===== src/rtl/cpu_types_pkg.sv =====
// Core-wide scalar types shared by datapath packages.
package cpu_types_pkg;
  localparam int WORD_W = 32;
  typedef logic [WORD_W-1:0] word_t;
endpackage


===== src/rtl/dp_types_pkg.sv =====
// BTB entry and 2-bit predictor counter types, plus the saturating counter step.
package dp_types_pkg;
  import cpu_types_pkg::*;

  // Wide enough for the smallest table (2 entries); larger tables zero-fill the top tag bits.
  localparam int TAG_W = 30;
  typedef logic [TAG_W-1:0] btb_tag_t;

  typedef enum logic [1:0] {
    STRONG_NT = 2'b00,
    WEAK_NT   = 2'b01,
    WEAK_T    = 2'b10,
    STRONG_T  = 2'b11
  } bpcnt_t;

  typedef struct packed {
    logic     valid;
    btb_tag_t tag;
    word_t    target;
    bpcnt_t   cnt;
  } btb_entry_t;

  function automatic bpcnt_t bpcnt_step(input bpcnt_t c, input logic taken);
    bpcnt_t n;
    n = c;
    case (c)
      STRONG_NT: n = taken ? WEAK_NT  : STRONG_NT;
      WEAK_NT:   n = taken ? WEAK_T   : STRONG_NT;
      WEAK_T:    n = taken ? STRONG_T : WEAK_NT;
      STRONG_T:  n = taken ? STRONG_T : WEAK_T;
      default:   n = WEAK_NT;
    endcase
    return n;
  endfunction
endpackage


===== src/rtl/branch_predictor.sv =====
// Direct-mapped BTB with 2-bit counters: zero-latency lookup, update commits on the edge after upd_valid & upd_en.
// No backpressure of its own; upd_en low (pipeline stall) freezes the table and mispredict count.
module branch_predictor
  import cpu_types_pkg::*;
  import dp_types_pkg::*;
#(
  parameter int ENTRIES = 8
) (
  input  logic        CLK,
  input  logic        nRST,
  input  word_t       if_pc,
  output logic        pred_taken,
  output word_t       pred_target,
  input  logic        upd_valid,
  input  logic        upd_en,
  input  word_t       upd_pc,
  input  logic        upd_taken,
  input  word_t       upd_target,
  input  logic        upd_pred_taken,
  input  word_t       upd_pred_target,
  output logic        phit,
  output logic [15:0] mispredicts
);
  localparam int IDX_W = $clog2(ENTRIES);

  btb_entry_t btb_q [ENTRIES];

  logic [IDX_W-1:0] if_idx, upd_idx;
  btb_tag_t         if_tag, upd_tag;
  btb_entry_t       if_ent, upd_ent;
  logic             upd_hit;

  // PC bits [1:0] are dropped by the shifts, so unaligned PCs alias to their word.
  always_comb begin
    if_idx  = IDX_W'(if_pc >> 2);
    if_tag  = TAG_W'(if_pc >> (IDX_W + 2));
    upd_idx = IDX_W'(upd_pc >> 2);
    upd_tag = TAG_W'(upd_pc >> (IDX_W + 2));
    if_ent  = btb_q[if_idx];
    upd_ent = btb_q[upd_idx];
    upd_hit = upd_ent.valid && (upd_ent.tag == upd_tag);

    pred_taken  = if_ent.valid && (if_ent.tag == if_tag) && if_ent.cnt[1];
    pred_target = pred_taken ? if_ent.target : (if_pc + 32'd4);

    phit = 1'b1;
    if (upd_valid) begin
      if (upd_pred_taken != upd_taken)
        phit = 1'b0;
      else if (upd_taken && (upd_pred_target != upd_target))
        phit = 1'b0;
    end
  end

  always_ff @(posedge CLK or negedge nRST) begin
    if (!nRST) begin
      for (int i = 0; i < ENTRIES; i++) begin
        btb_q[i] <= '{valid: 1'b0, tag: '0, target: '0, cnt: WEAK_NT};
      end
      mispredicts <= '0;
    end else if (upd_valid && upd_en) begin
      if (upd_hit) begin
        btb_q[upd_idx].cnt <= bpcnt_step(upd_ent.cnt, upd_taken);
        if (upd_taken)
          btb_q[upd_idx].target <= upd_target;
      end else if (upd_taken) begin
        btb_q[upd_idx] <= '{valid: 1'b1, tag: upd_tag, target: upd_target, cnt: WEAK_T};
      end
      if (!phit && (mispredicts != 16'hFFFF))
        mispredicts <= mispredicts + 16'd1;
    end
  end
endmodule


===== config.mk =====
export PLATFORM = ihp-sg13g2
export DESIGN_NAME = branch_predictor
export DESIGN_NICKNAME = d
export VERILOG_FILES = /design/src/rtl/cpu_types_pkg.sv /design/src/rtl/dp_types_pkg.sv /design/src/rtl/branch_predictor.sv
export SDC_FILE = /design/constraint.sdc
export NUM_CORES = 1
export LEC_CHECK = 0
export BUFFER_PORTS_ARGS = -buffer_cell sg13g2_buf_2
export CAP_MARGIN = 15
export CORE_MARGIN = 25
export CORE_UTILIZATION = 34
export CTS_CLUSTER_SIZE = 6
export DETAILED_ROUTE_END_ITERATION = 16
export PLACE_DENSITY = 0.6
export SKIP_CTS_REPAIR_TIMING = 1
export SYNTH_ARGS = -nofsm -noshare
export SYNTH_HDL_FRONTEND = slang
export SYNTH_SLANG_ARGS = --single-unit

===== constraint.sdc =====
create_clock -name CLK -period 7 [get_ports CLK]
set_input_delay 1.4 -clock CLK [delete_from_list [all_inputs] [get_ports CLK]]
set_output_delay 1.4 -clock CLK [all_outputs]
set_load 0.02 [all_outputs]

==> results of run 1 <==
## cells in the final DEF, fill, tap and decap left out, types with 8 or more instances in the layout
master,instances
mux2_1,561
dfrbpq_1,512
buf_1,311
buf_2,188
mux4_1,145
buf_16,113
nor2_1,71
xnor2_1,64
xor2_1,58
a21oi_1,51
nand2_1,40
nand3_1,37
o21ai_1,37
a221oi_1,37
inv_1,33
and2_1,29
nand2b_1,25
nor4_1,22
nand4_1,18
nor3_1,17
a22oi_1,16
nand3b_1,10
nor2b_1,10
and4_1,10
and3_1,8
## registers in the layout, summed over array words and instances, names as in the netlist
signal / count
btb_q: 496
mispredicts: 16
## layout make-up
class / instances / area (sq um) / share of cell area
Sequential cell: 512 / 25100 / 0.445
Multi-Input combinational cell: 1289 / 22000 / 0.390
Clock buffer: 113 / 5130 / 0.0909
Timing Repair Buffer: 500 / 3980 / 0.0705
Inverter: 35 / 194 / 0.00344
Clock inverter: 1 / 10.9 / 0.000193
## power by group through the flow
| stage | sequential (mW) | clock (mW) | combinational [mW] |
|---|---|---|---|
| floorplan | 4.85 | 0 | 0.758 |
| global placement | 4.91 | 0 | 1.00 |
| detailed placement | 4.94 | 0 | 1.02 |
| CTS | 4.91 | 3.37 | 1.03 |
| global route | 4.96 | 3.49 | 1.10 |
| finish | 4.92 | 3.37 | 1.02 |
## routing by layer
| metal | vias up | global-route usage | part of all wire |
|---|---|---|---|
| Metal3 | 320 | 0.142 | 0.49 |
| Metal2 | 8890 | 0.180 | 0.49 |
| Metal5 | - | 0.00111 | 0.0047 |
| Metal4 | 18 | 0.00117 | 0.019 |
| Metal1 | 8871 | - | - |
## path summary, 6_finish.rpt
check / depth (start not counted) / from / slack, ps / endpoint
setup reg to reg: 10 / btb_q[51]$_DFFE_PN0P_ / 3670 / btb_q[372]$_DFFE_PN0P_
setup / recovery: 15 / if_pc[2] / 1160 / pred_target[6]
max in group asynchronous: 8 / nRST / 4030 / btb_q[219]$_DFFE_PN0P_
min in group asynchronous: 1 / nRST / 1290 / btb_q[515]$_DFFE_PN0P_
hold reg to reg: 1 / mispredicts[4]$_DFFE_PN0P_ / 290 / mispredicts[4]$_DFFE_PN0P_
hold / removal: 1 / mispredicts[4]$_DFFE_PN0P_ / 290 / mispredicts[4]$_DFFE_PN0P_
## stage by stage
step	power, mW	setup WS, ps	utilization	instance area, sq um	cells
3_3_place_gp	5.92	1210	0.350	51200	2336
6_report	9.31	1160	0.385	56400	2450
2_1_floorplan	5.61	2540	-	50100	2073
3_5_place_dp	5.96	1180	0.350	51200	2336
4_1_cts	9.31	1170	0.385	56400	2450
5_1_grt	9.55	953	0.385	56400	2450
## cells by family after synthesis
kind of cell / count (synthesis)
muxes: 706
AOI/OAI and AO/OA: 145
xor gates and xnor gates: 122
and+or+nand+nor: 316
buffers and inverters: 272
DFF: 512
==> results.toml, run 1 <==
[status]
violations = "max-fanout violations"
status = "finished with violations"

[power_and_ir_drop]
power.internal_mw = 7.61
combPwrFrac = 0.110
pwr-share-seq = 0.528
p_sw_mw = 1.69
peakVddDrop_v = 0.00268
power_density_nw_per_um2 = 165
power_frac_clock = 0.362
swShare = 0.182
p_leak_nw = 6060

[cts]
cts_made_buffers = 103
cts_htree_levels = 4
insertion_delay_ps = 340
cts_buffer_depth = 3
cts.sinks = 512
clk_pin_slew_ps = 20
root_buffer = "buf_16"
tritoncts = "built"

[floorplanning]
tapcell.inserted = 0
io_pins = 184
fp.dieH_microns = 434
die_x_microns = 434
die_area_sq_um = 188000
core_area_sq_um = 146000
num_rows = 101
start_util = 0.342

[timing]
drv_fanout = 1
tightest_slew_ps = 896
fin_hold_ws_ps = 294
period_needed_ps = 5840
rsz0062_at_grt = "no"
finalSetupTns_ps = 0
finalSetupViolations = 0
finClkSkew_ps = 12.8
relSlewSlack = 0.642
slew_violations = 0
finalHoldViolCount = 0
fmax_mhz = 171
finalCritPeriodShare = 0.834

[setup_path]
slowest_stage = "and4_1"
crit_path_end_kind = "primary output"
arrival_ps = 4440
path_cells = "buf_2 > buf_1 > buf_1 > buf_1 > and2_1 > a221oi_1 > xor2_1 > nor4_1 > and4_1 > buf_1 > buf_1 > buf_1 > nor2_1 > a21oi_1 > buf_2"
cp_max_fo = 8
crit_top_cell = "buf_1"
cp_top_family = "buffers and inverters"
cp_data_required_time_ps = 5600
start_kind = "primary input"
path_class = "in -> out"
path_buf_inv = 8
slowest_delay_ps = 370

[synthesis]
synth_nets = 2207
synth_cell_types = 35
syn-cell-area_sq_um = 50100
synth_comb_area_leader = "multiplexers"
netlist.area_leader.share = 0.500
avgSynthCellArea_sq_um = 24.2
yosysTopAreaCell = "dfrbpq_1"
yosys.area_share.simple = 0.0589
yosysMostFrequentCell = "mux2_1"
synthMuxAreaShare = 0.313
synth_compound_area_frac = 0.0311
yosys-top-cells-area = "dfrbpq_1, mux2_1, mux4_1"
ys.flop_type = "dfrbpq_1"
synthCells = 2073
yosysSeqAreaShare = 0.500
synth_xor_area_frac = 0.0353
synth_warnings = 1
synth_common_cells = "mux2_1, dfrbpq_1, mux4_1"
ys_seq_elements = 512

[min_path]
hold_class = "reg -> reg"

[drt]
postRouteWirelength_mm = 119
via_per_inst = 7.39
wl_metal3_mm = 58.4
first_pass_iters = 4
remaining_drc_errors = 0
final_antenna_net_count = 0
vias = 18100
wl_per_cell_microns = 48.7
first_iter_violations = 970
wl_metal4_mm = 2.25
wl_metal2_mm = 58.2

[layout]
drive_gt1_frac = 0.129
nFillCells = 8615
layout.nets = 2575
num_antenna_cells = 0
area_growth_pct = 12.5

[grt]
grt_usage = 0.0805
overflow = 0
grt_pass1_vias = 19700
grt_pass1_wl_mm = 170
grt_start_max_net_pins = 17
antenna_found_initial = 1

[placed_design]
gp_congestion = 0.547
io_buffers = 181
dpl.hpwl_mm = 91.9

[run]
drv_cap = 0
(Power assumes the default switching activity.)
==> inputs of run 2 (changes only) <==
--- a/config.mk
+++ b/config.mk
@@ -5,13 +5,14 @@
 export SDC_FILE = /design/constraint.sdc
 export NUM_CORES = 1
 export LEC_CHECK = 0
+export ABC_AREA = 1
 export BUFFER_PORTS_ARGS = -buffer_cell sg13g2_buf_2
 export CAP_MARGIN = 15
 export CORE_MARGIN = 25
 export CORE_UTILIZATION = 34
 export CTS_CLUSTER_SIZE = 6
 export DETAILED_ROUTE_END_ITERATION = 16
-export PLACE_DENSITY = 0.6
+export PLACE_DENSITY = 0.59
 export SKIP_CTS_REPAIR_TIMING = 1
 export SYNTH_ARGS = -nofsm -noshare
 export SYNTH_HDL_FRONTEND = slang
==> constraint.sdc (replaced) <==
create_clock -name CLK -period 5.51 [get_ports CLK]
set_input_delay 1.102 -clock CLK [delete_from_list [all_inputs] [get_ports CLK]]
set_output_delay 1.102 -clock CLK [all_outputs]
set_load 0.02 [all_outputs]
==> run 2 against run 1 <==
Effect of this change:
- the run still ends with max-fanout violations unresolved
- count of clock-buffer cells in the layout unchanged
- flip-flop and latch count unchanged
- die area up 6.6%
- worst hold slack worse by 4.9 ps
- sequential power up 26%
- critical path depth up 1
- final area up 11%
- clock power up 28%
- combinational power up 43%
- synthesized area up 7.5%
- utilization up 1.4 points
- total power up 29%
==> results.toml, run 2 <==
[status]
status = "finished with violations"
violations = "max-fanout violations"

[min_path]
whs_path_depth = 1
hold_class = "reg -> reg"
worstHoldStart = "mispredicts[9]$_DFFE_PN0P_"
min_to = "mispredicts[9]$_DFFE_PN0P_"

[placed_design]
io_buffers = 181
gp_congestion = 0.524
dpl.hpwl_mm = 127

[floorplanning]
core_area_sq_um = 156000
num_rows = 104
tapcell.inserted = 0
start_util = 0.345
die_x_microns = 448
die_area_sq_um = 201000
fp.dieH_microns = 448
io_pins = 184

[power_and_ir_drop]
power.internal_mw = 9.41
swShare = 0.213
power_mw = 12.0
peakVddDrop_v = 0.00962
p_leak_nw = 6190
combPwrFrac = 0.122
power_frac_clock = 0.362
pwr-share-seq = 0.516
p_sw_mw = 2.55
power_density_nw_per_um2 = 192

[setup_path]
r2r_cells = 13
path_buf_inv = 3
cp_max_fo = 7
slowest_stage = "nand3_1"
crit_path_end_kind = "primary output"
arrival_ps = 4070
reg2reg_to = "btb_q[432]$_DFFE_PN0P_"
r2r_slack_ps = 2620
start_kind = "primary input"
path_cells = "buf_2 > buf_1 > nand3_1 > nor3_2 > nand4_1 > nor3_2 > nand4_1 > nor3_2 > nand4_1 > nor3_2 > nand4_1 > nor3_2 > nand2_1 > xnor2_1 > mux2_1 > buf_2"
slowest_delay_ps = 330
r2r_start = "btb_q[367]$_DFFE_PN0P_"
crit_top_cell = "nor3_2"
path_class = "in -> out"
cp_data_required_time_ps = 4410
cp_top_family = "simple AND/OR/NAND/NOR gates"

[layout]
num_antenna_cells = 0
multiInputGateArea_sq_um = 24200
final_cell_mix = "nand2_1, dfrbpq_1, buf_1"
layout_commonest_cell = "nand2_1"
largest_register = "btb_q"
layout.nets = 4517
drive_gt1_frac = 0.0765
reg_top3 = "btb_q x496, mispredicts x16"
area_growth_pct = 15.6
fin_util = 0.399
nFillCells = 9839
largest_reg_flops = 496
register_area_sq_um = 25100

[grt]
use_metal4 = 0.00380
metal3_usage = 0.179
grt_util_metal2 = 0.233
antenna_found_initial = 0
grt_pass1_vias = 29100
grt_usage = 0.103
overflow = 0
grt_pass1_wl_mm = 234
top_usage_layer = "Metal2"
grt_start_max_net_pins = 17

[synthesis]
synth_cell_types = 31
synth_common_cells = "nand2_1, dfrbpq_1, o21ai_1"
yosysMostFrequentCell = "nand2_1"
ys_seq_elements = 512
yosysTopAreaCell = "dfrbpq_1"
ys.flop_type = "dfrbpq_1"
synthCells = 3867
synth_nets = 4001
yosysSeqAreaShare = 0.465
synth_warnings = 1
avgSynthCellArea_sq_um = 13.9
syn-cell-area_sq_um = 53900
netlist.area_leader.share = 0.465
yosys-top-cells-area = "dfrbpq_1, nand2_1, o21ai_1"

[drt]
first_pass_iters = 5
via_per_inst = 6.78
first_iter_violations = 2102
wl_per_cell_microns = 37.3
final_antenna_net_count = 0
remaining_drc_errors = 0
postRouteWirelength_mm = 164
vias = 29800

[run]
drv_cap = 0

[timing]
finalSetupTns_ps = 0
rsz0062_at_grt = "no"
finalCritPeriodShare = 0.939
finClkSkew_ps = 12.6
tightest_slew_ps = 927
period_needed_ps = 5180
finalHoldViolCount = 0
slew_violations = 0
relSlewSlack = 0.630
finalSetupViolations = 0
fmax_mhz = 193
drv_fanout = 1

[cts]
cts.sinks = 512
clk_pin_slew_ps = 20
cts_made_buffers = 103
cts_buffer_depth = 3
tritoncts = "built"
root_buffer = "buf_16"
insertion_delay_ps = 350
cts_htree_levels = 4
==> run 2: cell families (layout without fill, tap and decap cells) <==
group,after synthesis,in the layout,synth area share
buf+inv,727,1252,0.0863
simple gates,1570,1570,0.239
flops,512,512,0.465
xor+xnor,56,56,0.0151
mux,90,90,0.0303
compound gates,912,912,0.164
==> run 2: per-stage QoR <==
| step | cell area (sq um) | hold slack (ps) | instances | setup WS, ps |
|---|---|---|---|---|
| floorplan | 53900 | 268 | 3867 | 1290 |
| global placement | 57200 | 282 | 4278 | 356 |
| detailed placement | 57200 | 285 | 4278 | 356 |
| CTS | 62300 | 294 | 4392 | 352 |
| global route | 62300 | 307 | 4392 | 70.0 |
| finish | 62300 | 290 | 4392 | 334 |
==> run 2: layer usage <==
metal | routed length (microns) | share of wire | vias up
Metal1 | - | - | 14500
Metal2 | 75400 | 0.46 | 14100
Metal3 | 78400 | 0.48 | 1147
Metal4 | 9420 | 0.057 | 29
Metal5 | 628 | 0.0038 | -
==> run 2: power by group through the flow <==
stage | sequential, mW | clock (mW) | combinational (mW)
after floorplan | 6.12 | 0 | 0.938
after global placement | 6.19 | 0 | 1.40
after detailed placement | 6.20 | 0 | 1.43
after CTS | 6.17 | 4.32 | 1.44
after global routing | 6.22 | 4.47 | 1.62
final | 6.18 | 4.33 | 1.46
==> run 2: cell type report <==
class                           count  share of cell area
Clock buffer                      113              0.0823
Timing Repair Buffer              716              0.0900
Sequential cell                   512               0.403
Clock inverter                      1            0.000175
Inverter                          422              0.0370
Multi-Input combinational cell   2628               0.388
==> run 2: worst max path at each step <==
stage / startpoint / endpoint / slack [ps] / cells after the start
final: if_pc[2] / pred_target[28] / 330 / 16
after global routing: if_pc[2] / pred_target[30] / 70 / 16
after CTS: if_pc[2] / pred_target[30] / 350 / 20
after detailed placement: if_pc[2] / pred_target[27] / 360 / 20
after global placement: if_pc[2] / pred_target[6] / 360 / 19
after floorplan: if_pc[2] / pred_target[17] / 1290 / 18
==> run 2: worst reg2reg max path: cells and delay by family, from the launching register on <==
family / cells / stage delay, ps
DFF: 1 / 190
and+or+nand+nor: 8 / 1470
buffers and inverters: 2 / 530
xor gates and xnor gates: 1 / 230
AOI/OAI and AO/OA: 2 / 360
==> inputs of run 3 (changes only) <==
--- a/config.mk
+++ b/config.mk
@@ -10,6 +10,7 @@
 export CAP_MARGIN = 15
 export CORE_MARGIN = 25
 export CORE_UTILIZATION = 34
+export CTS_BUF_LIST = sg13g2_buf_8
 export CTS_CLUSTER_SIZE = 6
 export DETAILED_ROUTE_END_ITERATION = 16
 export PLACE_DENSITY = 0.59
==> run 3 against run 2 <==
Effect of this change:
- the run still ends with max-fanout violations unresolved
- largest cell class unchanged
- total power down 14%
- register-to-register slack about the same
- highest routed layer unchanged
- flip-flop and latch count unchanged
==> results.toml, run 3 (synthesized netlist as in run 2, its figures left out) <==
[layout]
drive_gt1_frac = 0.0765
final_cell_mix = "nand2_1, dfrbpq_1, buf_1"
fin_util = 0.383
nFillCells = 10100
layout.nets = 4517
instances_no_fill = 4392
area_growth_pct = 11.0
largest_register = "btb_q"
largest_reg_flops = 496
num_antenna_cells = 0
design_area_sq_um = 59800
reg_top3 = "btb_q x496, mispredicts x16"
multiInputGateArea_sq_um = 24200
layout_commonest_cell = "nand2_1"
register_area_sq_um = 25100

[setup_path]
start_kind = "primary input"
slowest_stage = "nand3_1"
path_buf_inv = 3
path_cells = "buf_2 > buf_1 > nand3_1 > nor3_2 > nand4_1 > nor3_2 > nand4_1 > nor3_2 > nand4_1 > nor3_2 > nand4_1 > nor3_2 > nand2_1 > xnor2_1 > mux2_1 > buf_2"
crit_path_end_kind = "primary output"
r2r_start = "btb_q[107]$_DFFE_PN0P_"
arrival_ps = 4080
slowest_delay_ps = 320
crit_top_cell = "nor3_2"
critPathLaunch = "if_pc[2]"
cp_max_fo = 7
path_class = "in -> out"
cp_data_required_time_ps = 4410
cp_top_family = "simple AND/OR/NAND/NOR gates"

[grt]
overflow = 0
grt_util_metal2 = 0.230
grt_start_max_net_pins = 17
use_metal4 = 0.00458
grt_usage = 0.103
antenna_found_initial = 0
metal3_usage = 0.180
top_usage_layer = "Metal2"
grt_pass1_vias = 29000
grt_pass1_wl_mm = 233

[cts]
cts_htree_levels = 4
cts.sinks = 512
cts_made_buffers = 103
insertion_delay_ps = 410
clk_pin_slew_ps = 30
cts_buffer_depth = 3
tritoncts = "built"
root_buffer = "buf_8"

[floorplanning]
io_pins = 184
fp.dieH_microns = 448
tapcell.inserted = 0
die_area_sq_um = 201000
start_util = 0.345
num_rows = 104
core_area_sq_um = 156000
die_x_microns = 448

[power_and_ir_drop]
p_leak_nw = 6260
peakVddDrop_v = 0.00702
power_density_nw_per_um2 = 171

[timing]
relSlewSlack = 0.640
finalCritPeriodShare = 0.940
fin_hold_ws_ps = 291
rsz0062_at_grt = "no"
slew_violations = 0
finalSetupViolations = 0
finalHoldViolCount = 0
tightest_slew_ps = 903
finalSetupTns_ps = 0
finClkSkew_ps = 24.5
drv_fanout = 1
period_needed_ps = 5180
fmax_mhz = 193

[run]
drv_cap = 0

[drt]
final_antenna_net_count = 0
first_iter_violations = 2015
vias = 29700
postRouteWirelength_mm = 163
wl_per_cell_microns = 37.2
first_pass_iters = 5
remaining_drc_errors = 0
via_per_inst = 6.77

[placed_design]
place_area_sq_um = 57200
place_inst = 4278
io_buffers = 181
gp_congestion = 0.524
dpl.hpwl_mm = 127

[min_path]
worstHoldStart = "mispredicts[9]$_DFFE_PN0P_"
hold_class = "reg -> reg"

[status]
violations = "max-fanout violations"
status = "finished with violations"
==> run 3: cell type report <==
class	count	share of cell area
Clock buffer	113	0.0445
Clock inverter	1	0.000182
Inverter	422	0.0385
Multi-Input combinational cell	2628	0.404
Sequential cell	512	0.419
Timing Repair Buffer	716	0.0937
==> run 3: metal layers <==
layer,up-vias,wire length [microns]
Metal1,14500,-
Metal2,14100,75500
Metal3,1093,78500
Metal4,33,8680
Metal5,-,692
==> run 3: through the flow <==
stage | power [mW] | worst slack, ps
after floorplan | 7.06 | 1290
after global placement | 7.60 | 356
after detailed placement | 7.63 | 356
after CTS | 10.2 | 358
after global routing | 10.6 | 58.0
final | 10.2 | 329
==> run 3: final timing paths <==
| kind | end | slack, ps | depth (start not counted) |
|---|---|---|---|
| worst max-delay path | pred_target[28] | 330 | 16 |
| worst min-delay path | mispredicts[9]$_DFFE_PN0P_ | 290 | 1 |
| worst max register to register | btb_q[442]$_DFFE_PN0P_ | 2620 | 13 |
| worst min register to register | mispredicts[9]$_DFFE_PN0P_ | 290 | 1 |
| max in group asynchronous | btb_q[75]$_DFFE_PN0P_ | 3150 | 6 |
| min in group asynchronous | btb_q[177]$_DFFE_PN0P_ | 1160 | 2 |
==> run 3: power breakdown <==
part           switching [mW]  internal (mW)
combinational           0.906          0.547
clock                    1.10           1.50
sequential              0.280           5.89
total                    2.29           7.94
